### src/rtl/sawim_phase_capture_pkg.sv
// rtl/sawim_phase_capture_pkg.sv - shared types, mode constants and width helper for the SAWIM phase capture engine
package sawim_capture_pkg;

    typedef enum logic [1:0] {
        IDLE    = 2'd0,
        ARMED   = 2'd1,
        CAPTURE = 2'd2,
        DONE    = 2'd3
    } state_t;

    localparam logic MODE_CONT   = 1'b0;
    localparam logic MODE_SINGLE = 1'b1;

    // Occupancy must represent 0..depth inclusive
    function automatic int level_w(input int depth);
        return $clog2(depth + 1);
    endfunction

endpackage

### src/rtl/sawim_phase_capture_if.sv
// rtl/sawim_phase_capture_if.sv - control, strobe and drain signals of the phase capture engine
interface sawim_phase_capture_if #(
    parameter int DATA_W   = 8,
    parameter int CHANNELS = 4,
    parameter int IDX_W    = 16,
    parameter int DEPTH    = 16,
    parameter int OVF_W    = 8
);
    import sawim_capture_pkg::*;

    localparam int LVL_W = level_w(DEPTH);

    logic                         mode_port;
    logic                         arm_port;
    logic                         clear_port;
    logic                         strb_port;
    logic [CHANNELS*DATA_W-1:0]   data_port;
    logic                         rd_ready_port;
    logic [CHANNELS*DATA_W-1:0]   rd_data_port;
    logic [IDX_W-1:0]             rd_index_port;
    logic                         rd_valid_port;
    logic                         busy_port;
    logic                         done_port;
    logic [LVL_W-1:0]             level_port;
    logic [OVF_W-1:0]             overflow_cnt_port;

    modport master (
        output mode_port, arm_port, clear_port, strb_port, data_port, rd_ready_port,
        input  rd_data_port, rd_index_port, rd_valid_port, busy_port, done_port,
               level_port, overflow_cnt_port
    );

    modport slave (
        input  mode_port, arm_port, clear_port, strb_port, data_port, rd_ready_port,
        output rd_data_port, rd_index_port, rd_valid_port, busy_port, done_port,
               level_port, overflow_cnt_port
    );

endinterface

### src/rtl/sawim_phase_capture_fifo.sv
// rtl/sawim_phase_capture_fifo.sv - first-word-fall-through synchronous FIFO with flush
module sawim_sync_fifo
    import sawim_capture_pkg::*;
#(
    parameter int WIDTH = 48,
    parameter int DEPTH = 16,
    parameter int LVL_W = level_w(DEPTH)
) (
    input  logic             clk,
    input  logic             rst,
    input  logic             flush,
    input  logic             push,
    input  logic             pop,
    input  logic [WIDTH-1:0] wr_data,
    output logic [WIDTH-1:0] rd_data,
    output logic             full,
    output logic             empty,
    output logic [LVL_W-1:0] level
);

    localparam int PTR_W = $clog2(DEPTH);

    logic [WIDTH-1:0] mem [DEPTH];
    logic [PTR_W-1:0] wr_ptr;
    logic [PTR_W-1:0] rd_ptr;
    logic [LVL_W-1:0] count;
    logic             do_pop;
    logic             do_push;

    assign full    = (count == LVL_W'(DEPTH));
    assign empty   = (count == '0);
    assign level   = count;
    assign do_pop  = pop & ~empty & ~flush;
    // A full FIFO still takes a push when the head leaves in the same cycle
    assign do_push = push & (~full | do_pop) & ~flush;
    assign rd_data = empty ? '0 : mem[rd_ptr];

    always_ff @(posedge clk) begin
        if (do_push) begin
            mem[wr_ptr] <= wr_data;
        end
    end

    always_ff @(posedge clk or posedge rst) begin
        if (rst) begin
            wr_ptr <= '0;
            rd_ptr <= '0;
            count  <= '0;
        end else if (flush) begin
            wr_ptr <= '0;
            rd_ptr <= '0;
            count  <= '0;
        end else begin
            if (do_push) begin
                wr_ptr <= wr_ptr + PTR_W'(1);
            end
            if (do_pop) begin
                rd_ptr <= rd_ptr + PTR_W'(1);
            end
            case ({do_push, do_pop})
                2'b10:   count <= count + LVL_W'(1);
                2'b01:   count <= count - LVL_W'(1);
                default: count <= count;
            endcase
        end
    end

endmodule

### src/rtl/sawim_phase_capture.sv
// rtl/sawim_phase_capture.sv - strobe-edge phase/magnitude capture with frame modes and overflow accounting
module sawim_phase_capture
    import sawim_capture_pkg::*;
#(
    parameter int DATA_W    = 8,
    parameter int CHANNELS  = 4,
    parameter int DEPTH     = 16,
    parameter int FRAME_LEN = 64,
    parameter int IDX_W     = 16,
    parameter int OVF_W     = 8
) (
    input  logic                    clk_port,
    input  logic                    reset_port,
    sawim_phase_capture_if.slave    bus
);

    localparam int DW      = CHANNELS * DATA_W;
    localparam int LVL_W   = level_w(DEPTH);
    localparam int FC_W    = $clog2(FRAME_LEN + 1);
    localparam int ENTRY_W = DW + IDX_W;

    state_t             state;
    state_t             state_nxt;
    logic               mode_q;
    logic               strb_prev;
    logic [IDX_W-1:0]   index;
    logic [FC_W-1:0]    frame_cnt;
    logic [OVF_W-1:0]   ovf_cnt;

    logic               strb_edge;
    logic               capture;
    logic               arm_ok;
    logic               pop;
    logic               dropped;
    logic               frame_last;
    logic               fifo_full;
    logic               fifo_empty;
    logic [LVL_W-1:0]   fifo_level;
    logic [ENTRY_W-1:0] fifo_rd;

    assign strb_edge  = bus.strb_port & ~strb_prev;
    assign capture    = ~bus.clear_port & strb_edge & ((state == ARMED) || (state == CAPTURE));
    assign arm_ok     = ~bus.clear_port & bus.arm_port & ((state == IDLE) || (state == DONE));
    assign pop        = ~fifo_empty & bus.rd_ready_port & ~bus.clear_port;
    assign dropped    = capture & fifo_full & ~pop;
    // The frame counts strobe edges, so a dropped sample still advances it
    assign frame_last = capture & (mode_q == MODE_SINGLE) & (frame_cnt == FC_W'(FRAME_LEN - 1));

    always_ff @(posedge clk_port or posedge reset_port) begin
        if (reset_port) begin
            state <= IDLE;
        end else begin
            state <= state_nxt;
        end
    end

    always_comb begin
        state_nxt = state;
        if (bus.clear_port) begin
            state_nxt = IDLE;
        end else begin
            case (state)
                IDLE, DONE: begin
                    if (arm_ok) begin
                        state_nxt = (bus.mode_port == MODE_SINGLE) ? ARMED : CAPTURE;
                    end
                end
                ARMED: begin
                    if (frame_last) begin
                        state_nxt = DONE;
                    end else if (capture) begin
                        state_nxt = CAPTURE;
                    end
                end
                CAPTURE: begin
                    if (frame_last) begin
                        state_nxt = DONE;
                    end
                end
                default: state_nxt = IDLE;
            endcase
        end
    end

    always_comb begin
        bus.busy_port = 1'b0;
        bus.done_port = 1'b0;
        case (state)
            ARMED, CAPTURE: bus.busy_port = 1'b1;
            DONE:           bus.done_port = 1'b1;
            default: ;
        endcase
    end

    always_ff @(posedge clk_port or posedge reset_port) begin
        if (reset_port) begin
            strb_prev <= 1'b0;
            mode_q    <= MODE_CONT;
            index     <= '0;
            frame_cnt <= '0;
            ovf_cnt   <= '0;
        end else begin
            strb_prev <= bus.strb_port;
            if (bus.clear_port) begin
                index     <= '0;
                frame_cnt <= '0;
                ovf_cnt   <= '0;
            end else begin
                if (arm_ok) begin
                    mode_q    <= bus.mode_port;
                    index     <= '0;
                    frame_cnt <= '0;
                end else if (capture) begin
                    index <= index + IDX_W'(1);
                    if (mode_q == MODE_SINGLE) begin
                        frame_cnt <= frame_cnt + FC_W'(1);
                    end
                end
                if (dropped && (ovf_cnt != '1)) begin
                    ovf_cnt <= ovf_cnt + OVF_W'(1);
                end
            end
        end
    end

    sawim_sync_fifo #(
        .WIDTH (ENTRY_W),
        .DEPTH (DEPTH),
        .LVL_W (LVL_W)
    ) u_fifo (
        .clk     (clk_port),
        .rst     (reset_port),
        .flush   (bus.clear_port),
        .push    (capture),
        .pop     (pop),
        .wr_data ({index, bus.data_port}),
        .rd_data (fifo_rd),
        .full    (fifo_full),
        .empty   (fifo_empty),
        .level   (fifo_level)
    );

    assign bus.rd_data_port      = fifo_rd[DW-1:0];
    assign bus.rd_index_port     = fifo_rd[ENTRY_W-1:DW];
    assign bus.rd_valid_port     = ~fifo_empty;
    assign bus.level_port        = fifo_level;
    assign bus.overflow_cnt_port = ovf_cnt;

endmodule

### src/flat_wrapper.sv
// flat-port wrapper written by rule: the top's interface ports become plain ports
module sawim_phase_capture_flat import sawim_capture_pkg::*;
#(
    parameter int DATA_W    = 8,
    parameter int CHANNELS  = 4,
    parameter int DEPTH     = 16,
    parameter int FRAME_LEN = 64,
    parameter int IDX_W     = 16,
    parameter int OVF_W     = 8
)
  (clk_port, reset_port, bus_mode_port, bus_arm_port, bus_clear_port, bus_strb_port, bus_data_port, bus_rd_ready_port, bus_rd_data_port, bus_rd_index_port, bus_rd_valid_port, bus_busy_port, bus_done_port, bus_level_port, bus_overflow_cnt_port);
  sawim_phase_capture_if #(.DATA_W(DATA_W), .CHANNELS(CHANNELS), .IDX_W(IDX_W), .DEPTH(DEPTH), .OVF_W(OVF_W)) bus_i ();
  input  logic clk_port;
  input  logic reset_port;
  input wire logic [$bits(bus_i.mode_port)-1:0] bus_mode_port;
  input wire logic [$bits(bus_i.arm_port)-1:0] bus_arm_port;
  input wire logic [$bits(bus_i.clear_port)-1:0] bus_clear_port;
  input wire logic [$bits(bus_i.strb_port)-1:0] bus_strb_port;
  input wire logic [$bits(bus_i.data_port)-1:0] bus_data_port;
  input wire logic [$bits(bus_i.rd_ready_port)-1:0] bus_rd_ready_port;
  output wire logic [$bits(bus_i.rd_data_port)-1:0] bus_rd_data_port;
  output wire logic [$bits(bus_i.rd_index_port)-1:0] bus_rd_index_port;
  output wire logic [$bits(bus_i.rd_valid_port)-1:0] bus_rd_valid_port;
  output wire logic [$bits(bus_i.busy_port)-1:0] bus_busy_port;
  output wire logic [$bits(bus_i.done_port)-1:0] bus_done_port;
  output wire logic [$bits(bus_i.level_port)-1:0] bus_level_port;
  output wire logic [$bits(bus_i.overflow_cnt_port)-1:0] bus_overflow_cnt_port;
  assign bus_i.mode_port = bus_mode_port;
  assign bus_i.arm_port = bus_arm_port;
  assign bus_i.clear_port = bus_clear_port;
  assign bus_i.strb_port = bus_strb_port;
  assign bus_i.data_port = bus_data_port;
  assign bus_i.rd_ready_port = bus_rd_ready_port;
  assign bus_rd_data_port = bus_i.rd_data_port;
  assign bus_rd_index_port = bus_i.rd_index_port;
  assign bus_rd_valid_port = bus_i.rd_valid_port;
  assign bus_busy_port = bus_i.busy_port;
  assign bus_done_port = bus_i.done_port;
  assign bus_level_port = bus_i.level_port;
  assign bus_overflow_cnt_port = bus_i.overflow_cnt_port;
  sawim_phase_capture #(.DATA_W(DATA_W), .CHANNELS(CHANNELS), .DEPTH(DEPTH), .FRAME_LEN(FRAME_LEN), .IDX_W(IDX_W), .OVF_W(OVF_W)) u_core (.clk_port(clk_port), .reset_port(reset_port), .bus(bus_i));
endmodule
### config.mk
export PLATFORM = ihp-sg13g2
export DESIGN_NAME = sawim_phase_capture_flat
export DESIGN_NICKNAME = d
export VERILOG_FILES = /design/src/rtl/sawim_phase_capture_pkg.sv /design/src/rtl/sawim_phase_capture_if.sv /design/src/rtl/sawim_phase_capture_fifo.sv /design/src/rtl/sawim_phase_capture.sv /design/src/flat_wrapper.sv
export SDC_FILE = /design/constraint.sdc
export NUM_CORES = 1
export LEC_CHECK = 0
export ABC_AREA = 1
export CAP_MARGIN = 20
export CORE_MARGIN = 30
export CORE_UTILIZATION = 60
export DETAILED_ROUTE_END_ITERATION = 8
export DONT_BUFFER_PORTS = 1
export PLACE_DENSITY = 0.88
export SLEW_MARGIN = 20
export SYNTH_ARGS = -nofsm -noshare
export SYNTH_HDL_FRONTEND = slang
export SYNTH_SLANG_ARGS = --single-unit
### constraint.sdc
create_clock -name clk_port -period 2.58 [get_ports clk_port]
set_input_delay 0.387 -clock clk_port [delete_from_list [all_inputs] [get_ports clk_port]]
set_output_delay 0.387 -clock clk_port [all_outputs]
set_load 0.01 [all_outputs]
### ihp-sg13g2_excerpts/config.mk
# Excerpt of ihp-sg13g2/config.mk
# The design's config.mk overrides what is set with ?=.
export DONT_USE_CELLS += \
sg13g2_lgcp_1 \
sg13g2_sighold \
sg13g2_slgcp_1 \
sg13g2_dfrbp_2
export MIN_ROUTING_LAYER    ?= Metal2
export MAX_ROUTING_LAYER    ?= Metal5
### ihp-sg13g2_excerpts/tech.lef
# Excerpt of ihp-sg13g2/lef/sg13g2_tech.lef
LAYER Metal1
  TYPE ROUTING ;
  DIRECTION HORIZONTAL ;
  PITCH 0.42 ;
  WIDTH 0.16 ;
END Metal1
LAYER Metal2
  TYPE ROUTING ;
  DIRECTION VERTICAL ;
  PITCH 0.48 ;
  WIDTH 0.20 ;
END Metal2
LAYER Metal3
  TYPE ROUTING ;
  DIRECTION HORIZONTAL ;
  PITCH 0.42 ;
  WIDTH 0.20 ;
END Metal3
LAYER Metal4
  TYPE ROUTING ;
  DIRECTION VERTICAL ;
  PITCH 0.48 ;
  WIDTH 0.20 ;
END Metal4
LAYER Metal5
  TYPE ROUTING ;
  DIRECTION HORIZONTAL ;
  PITCH 0.42 ;
  WIDTH 0.20 ;
END Metal5
# Excerpt of ihp-sg13g2/lef/sg13g2_stdcell.lef
SITE CoreSite
  CLASS CORE ;
  SIZE 0.48 BY 3.78 ;
END CoreSite
### ihp-sg13g2_excerpts/setRC.tcl
# Excerpt of ihp-sg13g2/setRC.tcl
# Resistance in kohm and capacitance in pF, per um of wire. Final timing uses extracted values instead.
set_layer_rc -layer Metal2 -resistance 2.53519E-03 -capacitance 1.69121E-04
set_layer_rc -layer Metal3 -resistance 1.54329E-03 -capacitance 1.82832E-04
set_layer_rc -layer Metal4 -resistance 6.31424E-04 -capacitance 1.66454E-04
set_layer_rc -layer Metal5 -resistance 6.84051E-04 -capacitance 8.57431E-05
set_wire_rc -signal -resistance 2.07259E-03 -capacitance 1.73072E-04
set_wire_rc -clock -resistance 2.48603E-03 -capacitance 1.44812E-04
### ihp-sg13g2_excerpts/cells.lib
/* An excerpt, not the whole library; the values are those that the flow read. Cells: for some kinds
   of gate, the type with the most total area after synthesis of the first run. It also covers part
   of the worst setup path after synthesis of the first run. Delay tables are given for some arcs of
   that path, cut to the rows and columns near its slews and loads. The other tables are samples,
   cut to their first index points. Other cells, attributes and tables are omitted. */
/* ihp-sg13g2/lib/sg13g2_stdcell_typ_1p20V_25C.lib */
library (sg13g2_stdcell_typ_1p20V_25C) {
  delay_model : table_lookup;
  capacitive_load_unit (1,pf);
  leakage_power_unit : "1pW";
  time_unit : "1ns";
  voltage_unit : "1V";
  nom_temperature : 25;
  nom_voltage : 1.2;
  operating_conditions (sg13g2_stdcell_typ_1p20V_25C) {
    process : 1;
    temperature : 25;
    voltage : 1.2;
  }
  lu_table_template (TIMING_DELAY_7x7ds1) {
    variable_1 : input_net_transition;
    variable_2 : total_output_net_capacitance;
  }
  power_lut_template (passive_POWER_7x1ds1) {
    variable_1 : input_transition_time;
  }
  cell (sg13g2_a21oi_1) {
    area : 9.072;
    cell_leakage_power : 114.477;
    pin (Y) {
      direction : "output";
      function : "!((A1*A2)+B1)";
    }
    pin (A1) {
      direction : "input";
      capacitance : 0.00301392;
    }
    pin (A2) {
      direction : "input";
      capacitance : 0.00304949;
    }
    pin (B1) {
      direction : "input";
      capacitance : 0.00287829;
    }
  }
  cell (sg13g2_buf_1) {
    area : 7.2576;
    cell_leakage_power : 110.317;
    pin (X) {
      direction : "output";
      function : "A";
    }
    pin (A) {
      direction : "input";
      capacitance : 0.00226339;
    }
  }
  cell (sg13g2_buf_8) {
    area : 23.5872;
    pin (X) {
      direction : "output";
      function : "A";
      timing () {
        related_pin : "A";
        timing_sense : positive_unate;
        timing_type : combinational;
        cell_rise (TIMING_DELAY_7x7ds1) {
          index_1 ("0.0186, 0.0966");
          index_2 ("0.001, 0.1872");
          values ( \
            "0.0558704, 0.128711", \
            "0.0936785, 0.167695" \
          );
        }
      }
    }
    pin (A) {
      direction : "input";
      capacitance : 0.00856578;
    }
  }
  cell (sg13g2_dfrbpq_1) {
    area : 48.9888;
    cell_leakage_power : 510.516;
    pin (Q) {
      direction : "output";
      function : "IQ";
    }
    pin (CLK) {
      direction : "input";
      capacitance : 0.00276968;
      internal_power () {
        rise_power (passive_POWER_7x1ds1) {
          index_1 ("0.0186, 0.0966");
          values ( \
            "0.0110468, 0.0106605" \
          );
        }
      }
    }
    pin (D) {
      direction : "input";
      capacitance : 0.00141962;
    }
    pin (RESET_B) {
      direction : "input";
      capacitance : 0.00508666;
    }
    ff (IQ,IQN) {
      clear : "RESET_B'";
      clocked_on : "CLK";
      next_state : "D";
    }
  }
  cell (sg13g2_inv_1) {
    area : 5.4432;
    pin (Y) {
      direction : "output";
      function : "!(A)";
      timing () {
        related_pin : "A";
        timing_sense : negative_unate;
        timing_type : combinational;
        cell_fall (TIMING_DELAY_7x7ds1) {
          index_1 ("0.0186, 0.0966");
          index_2 ("0.001, 0.0234");
          values ( \
            "0.0198838, 0.0721482", \
            "0.0396842, 0.11785" \
          );
        }
      }
    }
    pin (A) {
      direction : "input";
      capacitance : 0.00286745;
    }
  }
  cell (sg13g2_nand2_1) {
    area : 7.2576;
    cell_leakage_power : 81.2456;
    pin (Y) {
      direction : "output";
      function : "!(A*B)";
    }
    pin (A) {
      direction : "input";
      capacitance : 0.00288593;
    }
    pin (B) {
      direction : "input";
      capacitance : 0.00297812;
    }
  }
  cell (sg13g2_nand2_2) {
    area : 10.8864;
    pin (Y) {
      direction : "output";
      function : "!(A*B)";
      timing () {
        related_pin : "A";
        timing_sense : negative_unate;
        timing_type : combinational;
        cell_fall (TIMING_DELAY_7x7ds1) {
          index_1 ("0.0186, 0.0966");
          index_2 ("0.001, 0.0468");
          values ( \
            "0.027759, 0.128487", \
            "0.0486642, 0.169885" \
          );
        }
      }
    }
    pin (A) {
      direction : "input";
      capacitance : 0.00559162;
    }
    pin (B) {
      direction : "input";
      capacitance : 0.00571313;
    }
  }
  cell (sg13g2_o21ai_1) {
    area : 9.072;
    cell_leakage_power : 126.64;
    pin (Y) {
      direction : "output";
      function : "!((A1+A2)*B1)";
      timing () {
        related_pin : "A2";
        timing_sense : negative_unate;
        timing_type : combinational;
        cell_rise (TIMING_DELAY_7x7ds1) {
          index_1 ("0.0186, 0.0966");
          index_2 ("0.001, 0.0234, 0.039");
          values ( \
            "0.0584838, 0.216364, 0.323736", \
            "0.0878974, 0.251992, 0.359716" \
          );
        }
      }
    }
    pin (A1) {
      direction : "input";
      capacitance : 0.00337155;
    }
    pin (A2) {
      direction : "input";
      capacitance : 0.0033406;
    }
    pin (B1) {
      direction : "input";
      capacitance : 0.00320963;
    }
  }
}
* The excerpt's cells in the synthesized netlist of the first run
Cells by type:
- dfrbpq_1 | number 816, total area 39974.9 µm²
- o21ai_1 | number 796, total area 7221.3 µm²
- nand2_1 | number 941, total area 6829.4 µm²
- a21oi_1 | number 204, total area 1850.7 µm²
- buf_1 | number 205, total area 1487.8 µm²
- buf_8 | number 40, total area 943.5 µm²
- inv_1 | number 93, total area 506.2 µm²
- nand2_2 | number 9, total area 98.0 µm²
- other types (24) | number 1181, total area 11323.3 µm²
- total | number 4285, total area 70235.1 µm²

* Cell delays on the worst setup path before layout of the first run
OpenSTA, ideal clock, no wires.
Launch: path type input to register, input arrival 0.3870 ns
Arc by arc:
- nor2b_1 | arc B_N to Y, transitions rise to rise, slew at the input 0.0000 ns, fanout 3, output load 0.0092 pF, cell delay 0.1117 ns, arrival at the output 0.4987 ns
- inv_1 | arc A to Y, transitions rise to fall, slew at the input 0.0934 ns, fanout 2, output load 0.0089 pF, cell delay 0.0660 ns, arrival at the output 0.5646 ns
- nor3_2 | arc B to Y, transitions fall to rise, slew at the input 0.0470 ns, fanout 1, output load 0.0039 pF, cell delay 0.0865 ns, arrival at the output 0.6512 ns
- buf_4 | arc A to X, transitions rise to rise, slew at the input 0.0765 ns, fanout 7, output load 0.0296 pF, cell delay 0.1254 ns, arrival at the output 0.7766 ns
- nand2_2 | arc B to Y, transitions rise to fall, slew at the input 0.0482 ns, fanout 5, output load 0.0222 pF, cell delay 0.0911 ns, arrival at the output 0.8677 ns
- nor2_2 | arc B to Y, transitions fall to rise, slew at the input 0.0830 ns, fanout 3, output load 0.0117 pF, cell delay 0.0860 ns, arrival at the output 0.9537 ns
- inv_2 | arc A to Y, transitions rise to fall, slew at the input 0.0755 ns, fanout 2, output load 0.0109 pF, cell delay 0.0459 ns, arrival at the output 0.9996 ns
- nor2_2 | arc B to Y, transitions fall to rise, slew at the input 0.0324 ns, fanout 1, output load 0.0087 pF, cell delay 0.0590 ns, arrival at the output 1.0586 ns
- buf_8 | arc A to X, transitions rise to rise, slew at the input 0.0564 ns, fanout 8, output load 0.0353 pF, cell delay 0.0877 ns, arrival at the output 1.1463 ns
- nand2_2 | arc A to Y, transitions rise to fall, slew at the input 0.0325 ns, fanout 1, output load 0.0036 pF, cell delay 0.0373 ns, arrival at the output 1.1836 ns
- buf_4 | arc A to X, transitions fall to fall, slew at the input 0.0380 ns, fanout 6, output load 0.0223 pF, cell delay 0.0865 ns, arrival at the output 1.2702 ns
- buf_8 | arc A to X, transitions fall to fall, slew at the input 0.0324 ns, fanout 10, output load 0.0508 pF, cell delay 0.0872 ns, arrival at the output 1.3574 ns
- buf_8 | arc A to X, transitions fall to fall, slew at the input 0.0348 ns, fanout 10, output load 0.0315 pF, cell delay 0.0815 ns, arrival at the output 1.4389 ns
- o21ai_1 | arc A2 to Y, transitions fall to rise, slew at the input 0.0278 ns, fanout 1, output load 0.0014 pF, cell delay 0.0649 ns, arrival at the output 1.5038 ns
End of the path: data arrival time 1.5038 ns, data required time 2.4516 ns, setup slack 0.9479 ns

==> flow_metrics.env, run 1 <==
export IMPL_viasPerCell=6.32
export IMPL_drv_slew=0
export IMPL_io_buffer_count=0
export IMPL_cts_setup_buffers=0
export IMPL_syn_to_final_growth_pct=17.5
export IMPL_ff2ff_path_depth=14
export IMPL_grt_max_degree=17
export IMPL_failed_checks="fanout limit"
export IMPL_holdPathEnd="u_core.bus.overflow_cnt_port[0]$_DFFE_PP0P_"
export IMPL_synth_area_per_cell_um2=16.4
export IMPL_io_pins=103
export IMPL_r2r_end="u_core.u_fifo.mem[9][19]$_DFFE_PP_"
export IMPL_track_usage_pct=12.2
export IMPL_path_clk_slew_ps=30
export IMPL_yosysMostFrequentCell="nand2_1"
export IMPL_crit_path_end_kind="output port"
export IMPL_drv_fanout=1
export IMPL_clock_fmax_mhz=411
export IMPL_min_path_type="primary input to flop"
export IMPL_tritoncts="done"
export IMPL_r2r_start="u_core.u_fifo.level[2]$_DFFE_PP0P_"
export IMPL_skew_ps=30.7
export IMPL_drive_above_1_share_pct=5.22
export IMPL_start_kind="flop"
export IMPL_fin_hold_ws_ps=98.5
export IMPL_hold_start="bus_clear_port"
export IMPL_final_util_pct=71.0
export IMPL_worst_pin_slew_ps=511
export IMPL_cts_sinks=816
export IMPL_setup_viol=0
export IMPL_drt_initial_drc_count=2682
export IMPL_hold_depth=1
export IMPL_initial_core_util_pct=60.4
export IMPL_fin_nets=5456
export IMPL_clk_path_buf_depth=3
export IMPL_worstPathArrival_ps=2050
export IMPL_r2r_slack_ps=260
export IMPL_rsz0062_at_grt="true"
export IMPL_synth_area_leaders="dfrbpq_1 (57%), o21ai_1 (10%), nand2_1 (9.7%), nand3_1 (6.1%), nand2b_1 (4.8%)"
export IMPL_routabilityCongestion=0.489
export IMPL_wirelength_um=155000
export IMPL_pwr_density_cell_nw_per_um2=416
export IMPL_cts_made_buffers=119
export IMPL_antenna_left=0
export IMPL_drc=0
export IMPL_dpl_instance_area_um2=76600
export IMPL_path_max_fanout=8
export IMPL_synth_top_area_cell="dfrbpq_1"
export IMPL_yosysUniqueCellTypes=32
export IMPL_hold_viol_final=0
export IMPL_rows=90
export IMPL_syn_area_um2=70200
export IMPL_yosys_top_cells_count="nand2_1 (941), dfrbpq_1 (816), o21ai_1 (796)"
export IMPL_postSynthCellCount=4285
export IMPL_final_area_um2=82600
export IMPL_cts_htree_levels=4
export IMPL_antenna_found_initial=0
export IMPL_die_area_um2=162000
export IMPL_vdd_drop_max_mv=17.9
export IMPL_seq_area_frac_synth_pct=56.9
export IMPL_overflow=0
export IMPL_first_pass_iters=5
export IMPL_relSlewSlack_pct=79.6
export IMPL_required_ps=2190
export IMPL_status="finished, violations left"
export IMPL_crit_start="u_core.u_fifo.rd_ptr[0]$_DFFE_PP0P_"
export IMPL_synth_top_area_share_pct=56.9
export IMPL_num_tap_cells=0
export IMPL_antenna_cells=0
export IMPL_tns_ps=0
export IMPL_die_h_um=402
export IMPL_die_x_um=402
export IMPL_vias=34300
export IMPL_finalCritPeriodShare_pct=94.3
export IMPL_grt_pass1_vias=33400
export IMPL_grt_pass1_wl_um=238000
export IMPL_critical_path_class="flop to output port"
export IMPL_maxCapViolations=0
export IMPL_detail_route_wl_per_cell_um=28.7
export IMPL_cts_root_buf="buf_16"
export IMPL_p_leak_nw=2670
export IMPL_coreArea_um2=116000
export IMPL_clk_latency_ps=370
export IMPL_dpl_hpwl_um=112000
export IMPL_yosysWarnings=1
export IMPL_synth_main_ff_cell="dfrbpq_1"
export IMPL_synth_ff_latch_count=816
export IMPL_fin_crit_ps=2430
-- per-stage QoR --
stage	total power, mW	instances	setup WS [ps]
global placement	23.1	5293	305
floorplan	21.4	5052	948
CTS	34.2	5422	1.95
finish	34.4	5425	148
global route	35.4	5425	-8.41
detailed placement	23.3	5293	264
-- per-layer routing --
metal | vias to the layer above | routed length [um] | global-route usage [%]
Metal2 | 15900 | 77200 | 30.9
Metal1 | 16500 | - | -
Metal4 | 34 | 12800 | 0.902
Metal5 | - | 268 | 0.0105
Metal3 | 1862 | 65200 | 18.5
-- final cells by class --
cell class	count	area (um2)
tie	768	5570
clock buffer	129	5850
timing repair buffer	635	5010
sequential	816	40000
fill	4916	33700
inverter	95	524
multi-input combinational	2982	25600
-- registers in the layout (all words and copies together) (netlist names), 2 cells and up --
signal,count
u_core.u_fifo.rd_ptr,4
u_core.u_fifo.level,5
u_core.bus.overflow_cnt_port,8
u_core.index,16
u_core.u_fifo.wr_ptr,4
u_core.frame_cnt,7
u_core.state,2
u_core.u_fifo.mem,768
-- worst max path at each step --
stage | to | cells after the start
2_1_floorplan | u_core.u_fifo.mem[11][41]$_DFFE_PP_ | 14
3_3_place_gp | u_core.u_fifo.mem[13][29]$_DFFE_PP_ | 11
3_5_place_dp | u_core.u_fifo.mem[13][30]$_DFFE_PP_ | 11
4_1_cts | bus_rd_data_port[24] | 10
5_1_grt | u_core.u_fifo.mem[5][46]$_DFFE_PP_ | 13
6_report | bus_rd_data_port[9] | 11
-- power by group --
| group | total, mW | switching [mW] | internal, mW |
|---|---|---|---|
| clock | 11.0 | 3.76 | 7.25 |
| sequential | 18.0 | 0.217 | 17.8 |
| combinational | 5.39 | 3.56 | 1.82 |
| total | 34.4 | 7.54 | 26.8 |
-- worst max-delay path, stage by stage, from the launching register on --
cell and delay (ps):
dfrbpq_2 230, buf_1 160, buf_1 210, buf_2 190, buf_1 170, buf_1 210, nand2b_1 100, nand3_1 60
nand3_1 100, nand3_1 60, a21oi_1 90, buf_2 110
-- cell usage in the layout (no fill, tap or decap) --
cell and n:
mux2_1 3, nand4_1 4, o21ai_1 796, and3_1 1
xor2_1 2, a22oi_1 57, tiehi 768, a221oi_1 9
nor2_2 8, nand2_2 11, nand3b_1 6, dlygate4sd3_1 3
dfrbpq_1 814, nor3_1 22, nor2b_1 14, nor2b_2 1
nand2b_1 370, dfrbpq_2 2, inv_2 4, buf_2 104
nand3_1 472, nor3_2 6, buf_4 10, nor2_1 44
buf_16 129, nand2_1 939, buf_8 7, a21oi_2 1
a21oi_1 203, and2_1 3, xnor2_1 3, a21o_1 3
nor4_1 4, buf_1 511, inv_1 91
-- cells by family after synthesis --
family          share of synthesized area, %
compound gates                          14.0
xor+xnor                               0.103
buf+inv                                 6.63
flops                                   56.9
mux                                   0.0775
other cells                           0.0103
simple gates                            22.2
-- timing repair --
item | 4_1_cts | 5_1_grt
hold buffers | 0 | 3
hold endpoints to repair | 0 | 6
setup endpoints to repair | 14 | 46
pin swaps | 0 | 0
gates resized for setup | 10 | 30
Power figures use the tool's default switching activity.
==> run 2, diff against run 1 <==
--- a/config.mk
+++ b/config.mk
@@ -5,7 +5,6 @@
 export SDC_FILE = /design/constraint.sdc
 export NUM_CORES = 1
 export LEC_CHECK = 0
-export ABC_AREA = 1
 export CAP_MARGIN = 20
 export CORE_MARGIN = 30
 export CORE_UTILIZATION = 60
==> flow_metrics.env, run 2 <==
export IMPL_vdd_drop_max_mv=6.62
export IMPL_relSlewSlack_pct=73.5
export IMPL_largest_reg_flops=768
export IMPL_pwr_density_cell_nw_per_um2=421
export IMPL_endpoint="bus_rd_data_port[21]"
export IMPL_crit_path_end_kind="output port"
export IMPL_rsz0062_at_grt="false"
export IMPL_drv_fanout=1
export IMPL_antenna_left=0
export IMPL_r2r_slack_ps=290
export IMPL_crit_start="u_core.u_fifo.rd_ptr[0]$_DFFE_PP0P_"
export IMPL_min_path_type="primary input to flop"
export IMPL_cts_root_buf="buf_16"
export IMPL_io_pins=103
export IMPL_fin_nets=3332
export IMPL_critical_path_most_common_cell="buf_8"
export IMPL_overflow=0
export IMPL_dpl_cell_count=3171
export IMPL_synth_area_leaders="dfrbpq_1 (58%), mux2_1 (20%), mux4_1 (13%), buf_1 (1.8%), buf_8 (1.0%)"
export IMPL_first_pass_iters=5
export IMPL_path_max_fanout=8
export IMPL_synth_main_ff_cell="dfrbpq_1"
export IMPL_worstPathArrival_ps=1930
export IMPL_p_leak_nw=2780
export IMPL_hold_viol_final=0
export IMPL_layout_commonest_cell="dfrbpq_1"
export IMPL_synth_ff_latch_count=816
export IMPL_rows=89
export IMPL_antenna_cells=0
export IMPL_viasPerCell=6.60
export IMPL_path_cells="buf_8, buf_8, mux4_1, nor2b_1, a21oi_1, a221oi_1, buf_2"
export IMPL_antenna_found_initial=0
export IMPL_yosysMostFrequentCell="dfrbpq_1"
export IMPL_finalCritPeriodShare_pct=89.9
export IMPL_critical_path_class="flop to output port"
export IMPL_final_util_pct=69.9
export IMPL_setup_viol=0
export IMPL_yosysWarnings=1
export IMPL_fillers=4237
export IMPL_syn_area_um2=69100
export IMPL_start_kind="flop"
export IMPL_grt_max_degree=27
export IMPL_die_x_um=399
export IMPL_worst_pin_slew_ps=664
export IMPL_routabilityCongestion=0.499
export IMPL_clock_fmax_mhz=431
export IMPL_die_h_um=399
export IMPL_fin_crit_ps=2320
export IMPL_dpl_hpwl_um=90300
export IMPL_syn_to_final_growth_pct=15.3
export IMPL_grt_pass1_vias=23600
export IMPL_postSynthCellCount=2408
export IMPL_coreArea_um2=114000
export IMPL_crit_slowest_cell="a221oi_1"
export IMPL_synth_top_area_share_pct=57.9
export IMPL_fin_hold_ws_ps=90.5
export IMPL_vias=21800
export IMPL_grt_pass1_wl_um=192000
export IMPL_status="finished, violations left"
export IMPL_clk_latency_ps=360
export IMPL_critical_path_max_stage_delay_ps=450
export IMPL_cts_setup_buffers=0
export IMPL_r2r_start="u_core.state[0]$_DFFE_PP0P_"
export IMPL_seq_area_frac_synth_pct=57.9
export IMPL_top_register="u_core.u_fifo.mem"
export IMPL_drt_initial_drc_count=1257
export IMPL_failed_checks="fanout limit"
export IMPL_maxCapViolations=0
export IMPL_dpl_instance_area_um2=73800
export IMPL_synth_top_area_cell="dfrbpq_1"
export IMPL_cts_sinks=816
export IMPL_initial_core_util_pct=60.6
export IMPL_track_usage_pct=10.3
export IMPL_ff2ff_path_depth=7
export IMPL_cts_htree_levels=4
export IMPL_mostFrequentLayoutCells="dfrbpq_1 (814), mux2_1 (776), tiehi (768), mux4_1 (234), buf_1 (203)"
export IMPL_final_area_um2=79600
export IMPL_synth_area_per_cell_um2=28.7
export IMPL_path_clk_slew_ps=20
export IMPL_wirelength_um=128000
export IMPL_tritoncts="done"
export IMPL_skew_ps=8.54
export IMPL_die_area_um2=159000
export IMPL_io_buffer_count=0
export IMPL_tns_ps=0
export IMPL_yosys_top_cells_count="dfrbpq_1 (816), mux2_1 (776), mux4_1 (234)"
export IMPL_num_tap_cells=0
export IMPL_yosysUniqueCellTypes=34
export IMPL_drive_above_1_share_pct=6.73
export IMPL_cts_made_buffers=119
export IMPL_detail_route_wl_per_cell_um=38.8
export IMPL_r2r_end="u_core.u_fifo.mem[15][20]$_DFFE_PP_"
export IMPL_drc=0
export IMPL_final_cell_count_no_fill=3301
export IMPL_required_ps=2190
export IMPL_drv_slew=0
export IMPL_clk_path_buf_depth=3
==> run 2: cell count changes in the layout (fill, tap and decap cells not counted), sizes merged, moves of 14 or more <==
cell	delta
mux4	+234
mux2	+773
a22oi	-53
and2	+46
xor2	+18
nor3	-18
nand2b	-368
inv	-82
o21ai	-787
buf	-344
a21oi	-189
nand3	-454
xnor2	+14
nand2	-924
==> run 2: per-layer routing <==
layer,vias up,wire [um],global-route usage (%)
Metal1,10700,-,-
Metal2,10600,68900,25.6
Metal3,463,55900,16.3
Metal4,7,3090,0.202
Metal5,-,61,0
==> run 2: what timing repair did <==
action	in CTS	in global routing
gates resized for setup	1	3
endpoints found under the setup margin	1	1
pin swaps	1	1
gates cloned	0	0
hold buffers	1	0
endpoints found under the hold margin	1	0
==> run 2: how the worst min path moves through the flow <==
stage,startpoint,end,slack [ps],cells after the start
floorplan,u_core.frame_cnt[0]$_DFFE_PP0P_,u_core.frame_cnt[0]$_DFFE_PP0P_,270,1
global route,bus_clear_port,u_core.bus.overflow_cnt_port[1]$_DFFE_PP0P_,30,1
global placement,u_core.frame_cnt[0]$_DFFE_PP0P_,u_core.frame_cnt[0]$_DFFE_PP0P_,290,1
CTS,bus_clear_port,u_core.bus.overflow_cnt_port[1]$_DFFE_PP0P_,40,1
finish,bus_clear_port,u_core.bus.overflow_cnt_port[1]$_DFFE_PP0P_,90,1
detailed placement,u_core.frame_cnt[0]$_DFFE_PP0P_,u_core.frame_cnt[0]$_DFFE_PP0P_,310,1
==> run 2: power by group <==
group / internal, mW / switching (mW)
Clock: 7.25 / 3.71
Sequential: 17.6 / 0.180
Combinational: 3.10 / 1.73
==> run 2: final cells by class <==
cell class	instances	area [um2]	area share (%)
tie	768	5570	7.00
sequential	816	40000	50.2
clock buffer	129	5850	7.35
multi-input combinational	1286	25800	32.3
inverter	13	83.5	0.105
timing repair buffer	289	2400	3.02
==> run 2: kinds of logic (layout without fill, tap and decap cells) <==
logic type	Yosys count	after routing	share of synthesized area [%]
buf+inv	305	431	4.81
mux	1010	1010	33.3
flops	816	816	57.9
other cells	1	768	0.0105
compound gates	37	37	0.565
simple gates	202	202	2.66
xor+xnor	37	37	0.778
==> run 2: critical path, delay by kind of cell, from the launching register on <==
kind,cells,cell delay (ps)
and+or+nand+nor,1,100
AOI/OAI and AO/OA,2,550
muxes,1,200
DFF,1,280
buffers and inverters,3,450
==> run 2: stage by stage <==
step | worst slack, ps | total power, mW
after CTS | 25.9 | 33.6
after floorplan | 918 | 21.9
after detailed placement | 352 | 22.7
after global routing | 31.9 | 34.3
after global placement | 394 | 22.7
final | 261 | 33.6
==> run 3, diff against run 2 <==
--- a/config.mk
+++ b/config.mk
@@ -11,7 +11,8 @@
 export DETAILED_ROUTE_END_ITERATION = 8
 export DONT_BUFFER_PORTS = 1
 export PLACE_DENSITY = 0.88
-export SLEW_MARGIN = 20
+export REMOVE_ABC_BUFFERS = 1
+export SLEW_MARGIN = 30
 export SYNTH_ARGS = -nofsm -noshare
 export SYNTH_HDL_FRONTEND = slang
 export SYNTH_SLANG_ARGS = --single-unit
==> flow_metrics.env, run 3 (synthesis results as in run 2) <==
export IMPL_hold_depth=1
export IMPL_dpl_instance_area_um2=74000
export IMPL_worst_pin_slew_ps=524
export IMPL_grt_pass1_wl_um=193000
export IMPL_clk_path_buf_depth=3
export IMPL_viasPerCell=6.63
export IMPL_coreArea_um2=114000
export IMPL_overflow=0
export IMPL_drc=0
export IMPL_pwr_density_cell_nw_per_um2=420
export IMPL_antenna_found_initial=0
export IMPL_status="finished, violations left"
export IMPL_cts_htree_levels=4
export IMPL_drt_initial_drc_count=1193
export IMPL_dpl_cell_count=3185
export IMPL_relSlewSlack_pct=79.1
export IMPL_grt_max_degree=27
export IMPL_die_h_um=399
export IMPL_crit_buf_inv=3
export IMPL_drv_slew=0
export IMPL_grt_pass1_vias=23800
export IMPL_antenna_cells=0
export IMPL_required_ps=2800
export IMPL_path_delay_family="simple AND/OR/NAND/NOR gates"
export IMPL_die_area_um2=159000
export IMPL_syn_to_final_growth_pct=15.7
export IMPL_initial_core_util_pct=60.6
export IMPL_die_x_um=399
export IMPL_vias=22000
export IMPL_fin_nets=3349
export IMPL_crit_slowest_cell="nor4_2"
export IMPL_r2r_start="u_core.state[0]$_DFFE_PP0P_"
export IMPL_detail_route_wl_per_cell_um=39.1
export IMPL_num_tap_cells=0
export IMPL_top_register="u_core.u_fifo.mem"
export IMPL_crit_path_end_kind="flop"
export IMPL_crit_start="u_core.state[0]$_DFFE_PP0P_"
export IMPL_p_leak_nw=2780
export IMPL_cts_sinks=816
export IMPL_antenna_left=0
export IMPL_rows=89
export IMPL_rsz0062_at_grt="false"
export IMPL_first_pass_iters=4
export IMPL_path_max_fanout=8
export IMPL_tns_ps=0
export IMPL_drv_fanout=2
export IMPL_clk_latency_ps=360
export IMPL_finalCritPeriodShare_pct=91.9
export IMPL_tritoncts="done"
export IMPL_worstPathArrival_ps=2590
export IMPL_routabilityCongestion=0.494
export IMPL_holdPathEnd="u_core.u_fifo.mem[3][7]$_DFFE_PP_"
export IMPL_dpl_hpwl_um=91300
export IMPL_path_clk_slew_ps=20
export IMPL_setup_viol=0
export IMPL_r2r_end="u_core.u_fifo.mem[13][31]$_DFFE_PP_"
export IMPL_final_area_um2=79900
export IMPL_track_usage_pct=10.4
export IMPL_start_kind="flop"
export IMPL_vdd_drop_max_mv=8.32
export IMPL_fin_crit_ps=2370
export IMPL_crit_cells=8
export IMPL_largest_reg_flops=768
export IMPL_final_cell_count_no_fill=3318
export IMPL_r2r_slack_ps=210
export IMPL_critical_path_class="flop to flop"
export IMPL_mostFrequentLayoutCells="dfrbpq_1 (814), mux2_1 (776), tiehi (768), mux4_1 (234), buf_1 (210)"
export IMPL_skew_ps=19.3
export IMPL_cts_setup_buffers=0
export IMPL_wirelength_um=130000
export IMPL_critical_path_max_stage_delay_ps=350
export IMPL_maxCapViolations=0
export IMPL_clock_fmax_mhz=422
export IMPL_io_buffer_count=0
export IMPL_path_cells="xnor2_1, inv_8, nand3_1, nor4_2, nand3_1, buf_1, buf_1, mux2_1"
export IMPL_hold_start="bus_data_port[7]"
export IMPL_failed_checks="fanout limit"
export IMPL_io_pins=103
export IMPL_fin_hold_ws_ps=162
export IMPL_cts_root_buf="buf_16"
export IMPL_ff2ff_path_depth=8
export IMPL_drive_above_1_share_pct=6.90
export IMPL_layout_commonest_cell="dfrbpq_1"
export IMPL_cts_made_buffers=119
export IMPL_hold_viol_final=0
export IMPL_min_path_type="primary input to flop"
-- run 3: where the power goes --
| part | total [mW] | switching [mW] | internal (mW) |
|---|---|---|---|
| combinational | 4.84 | 1.77 | 3.08 |
| clock | 11.0 | 3.73 | 7.25 |
| sequential | 17.8 | 0.189 | 17.6 |
-- run 3: worst register-to-register path: stages (launching register included) --
cell	delay (ps)
dfrbpq_1	260
xnor2_1	280
inv_8	80
nand3_1	260
nor4_2	350
nand3_1	220
buf_1	310
buf_1	280
mux2_1	200
-- run 3: metal layers --
layer	track usage (%)	share of wire, %	wire [um]
Metal2	26.6	56	72200
Metal3	15.7	42	54200
Metal5	0	0	0
Metal4	0.228	2.5	3270
-- run 3: cell type report --
class | instances | area (um2)
inverters | 13 | 83.5
repair buffers | 306 | 2690
tie cells | 768 | 5570
multi-input cells | 1286 | 25800
fillers | 4186 | 34100
clock buffers | 129 | 5850
flip-flops and latches | 816 | 40000
-- run 3: through the flow --
step / setup slack (ps) / total power [mW] / util (%)
2_1_floorplan: -4360 / 21.8 / -
3_3_place_gp: 350 / 22.6 / 64.9
3_5_place_dp: 295 / 22.7 / 64.9
4_1_cts: 27.3 / 33.6 / 70.0
5_1_grt: 4.65 / 34.3 / 70.1
6_report: 210 / 33.6 / 70.1
-- run 3: worst max path at each step --
stage / to
after floorplan: bus_rd_data_port[1]
after global placement: u_core.u_fifo.mem[14][37]$_DFFE_PP_
after detailed placement: u_core.u_fifo.mem[14][28]$_DFFE_PP_
after CTS: bus_rd_data_port[25]
after global routing: bus_rd_data_port[25]
final: u_core.u_fifo.mem[13][31]$_DFFE_PP_
-- run 3: repair_timing --
item                                    4_1_cts  5_1_grt
gates resized for setup                       0        6
hold buffers                                  0        4
hold endpoints to repair                      0       15
endpoints found under the setup margin        0       28
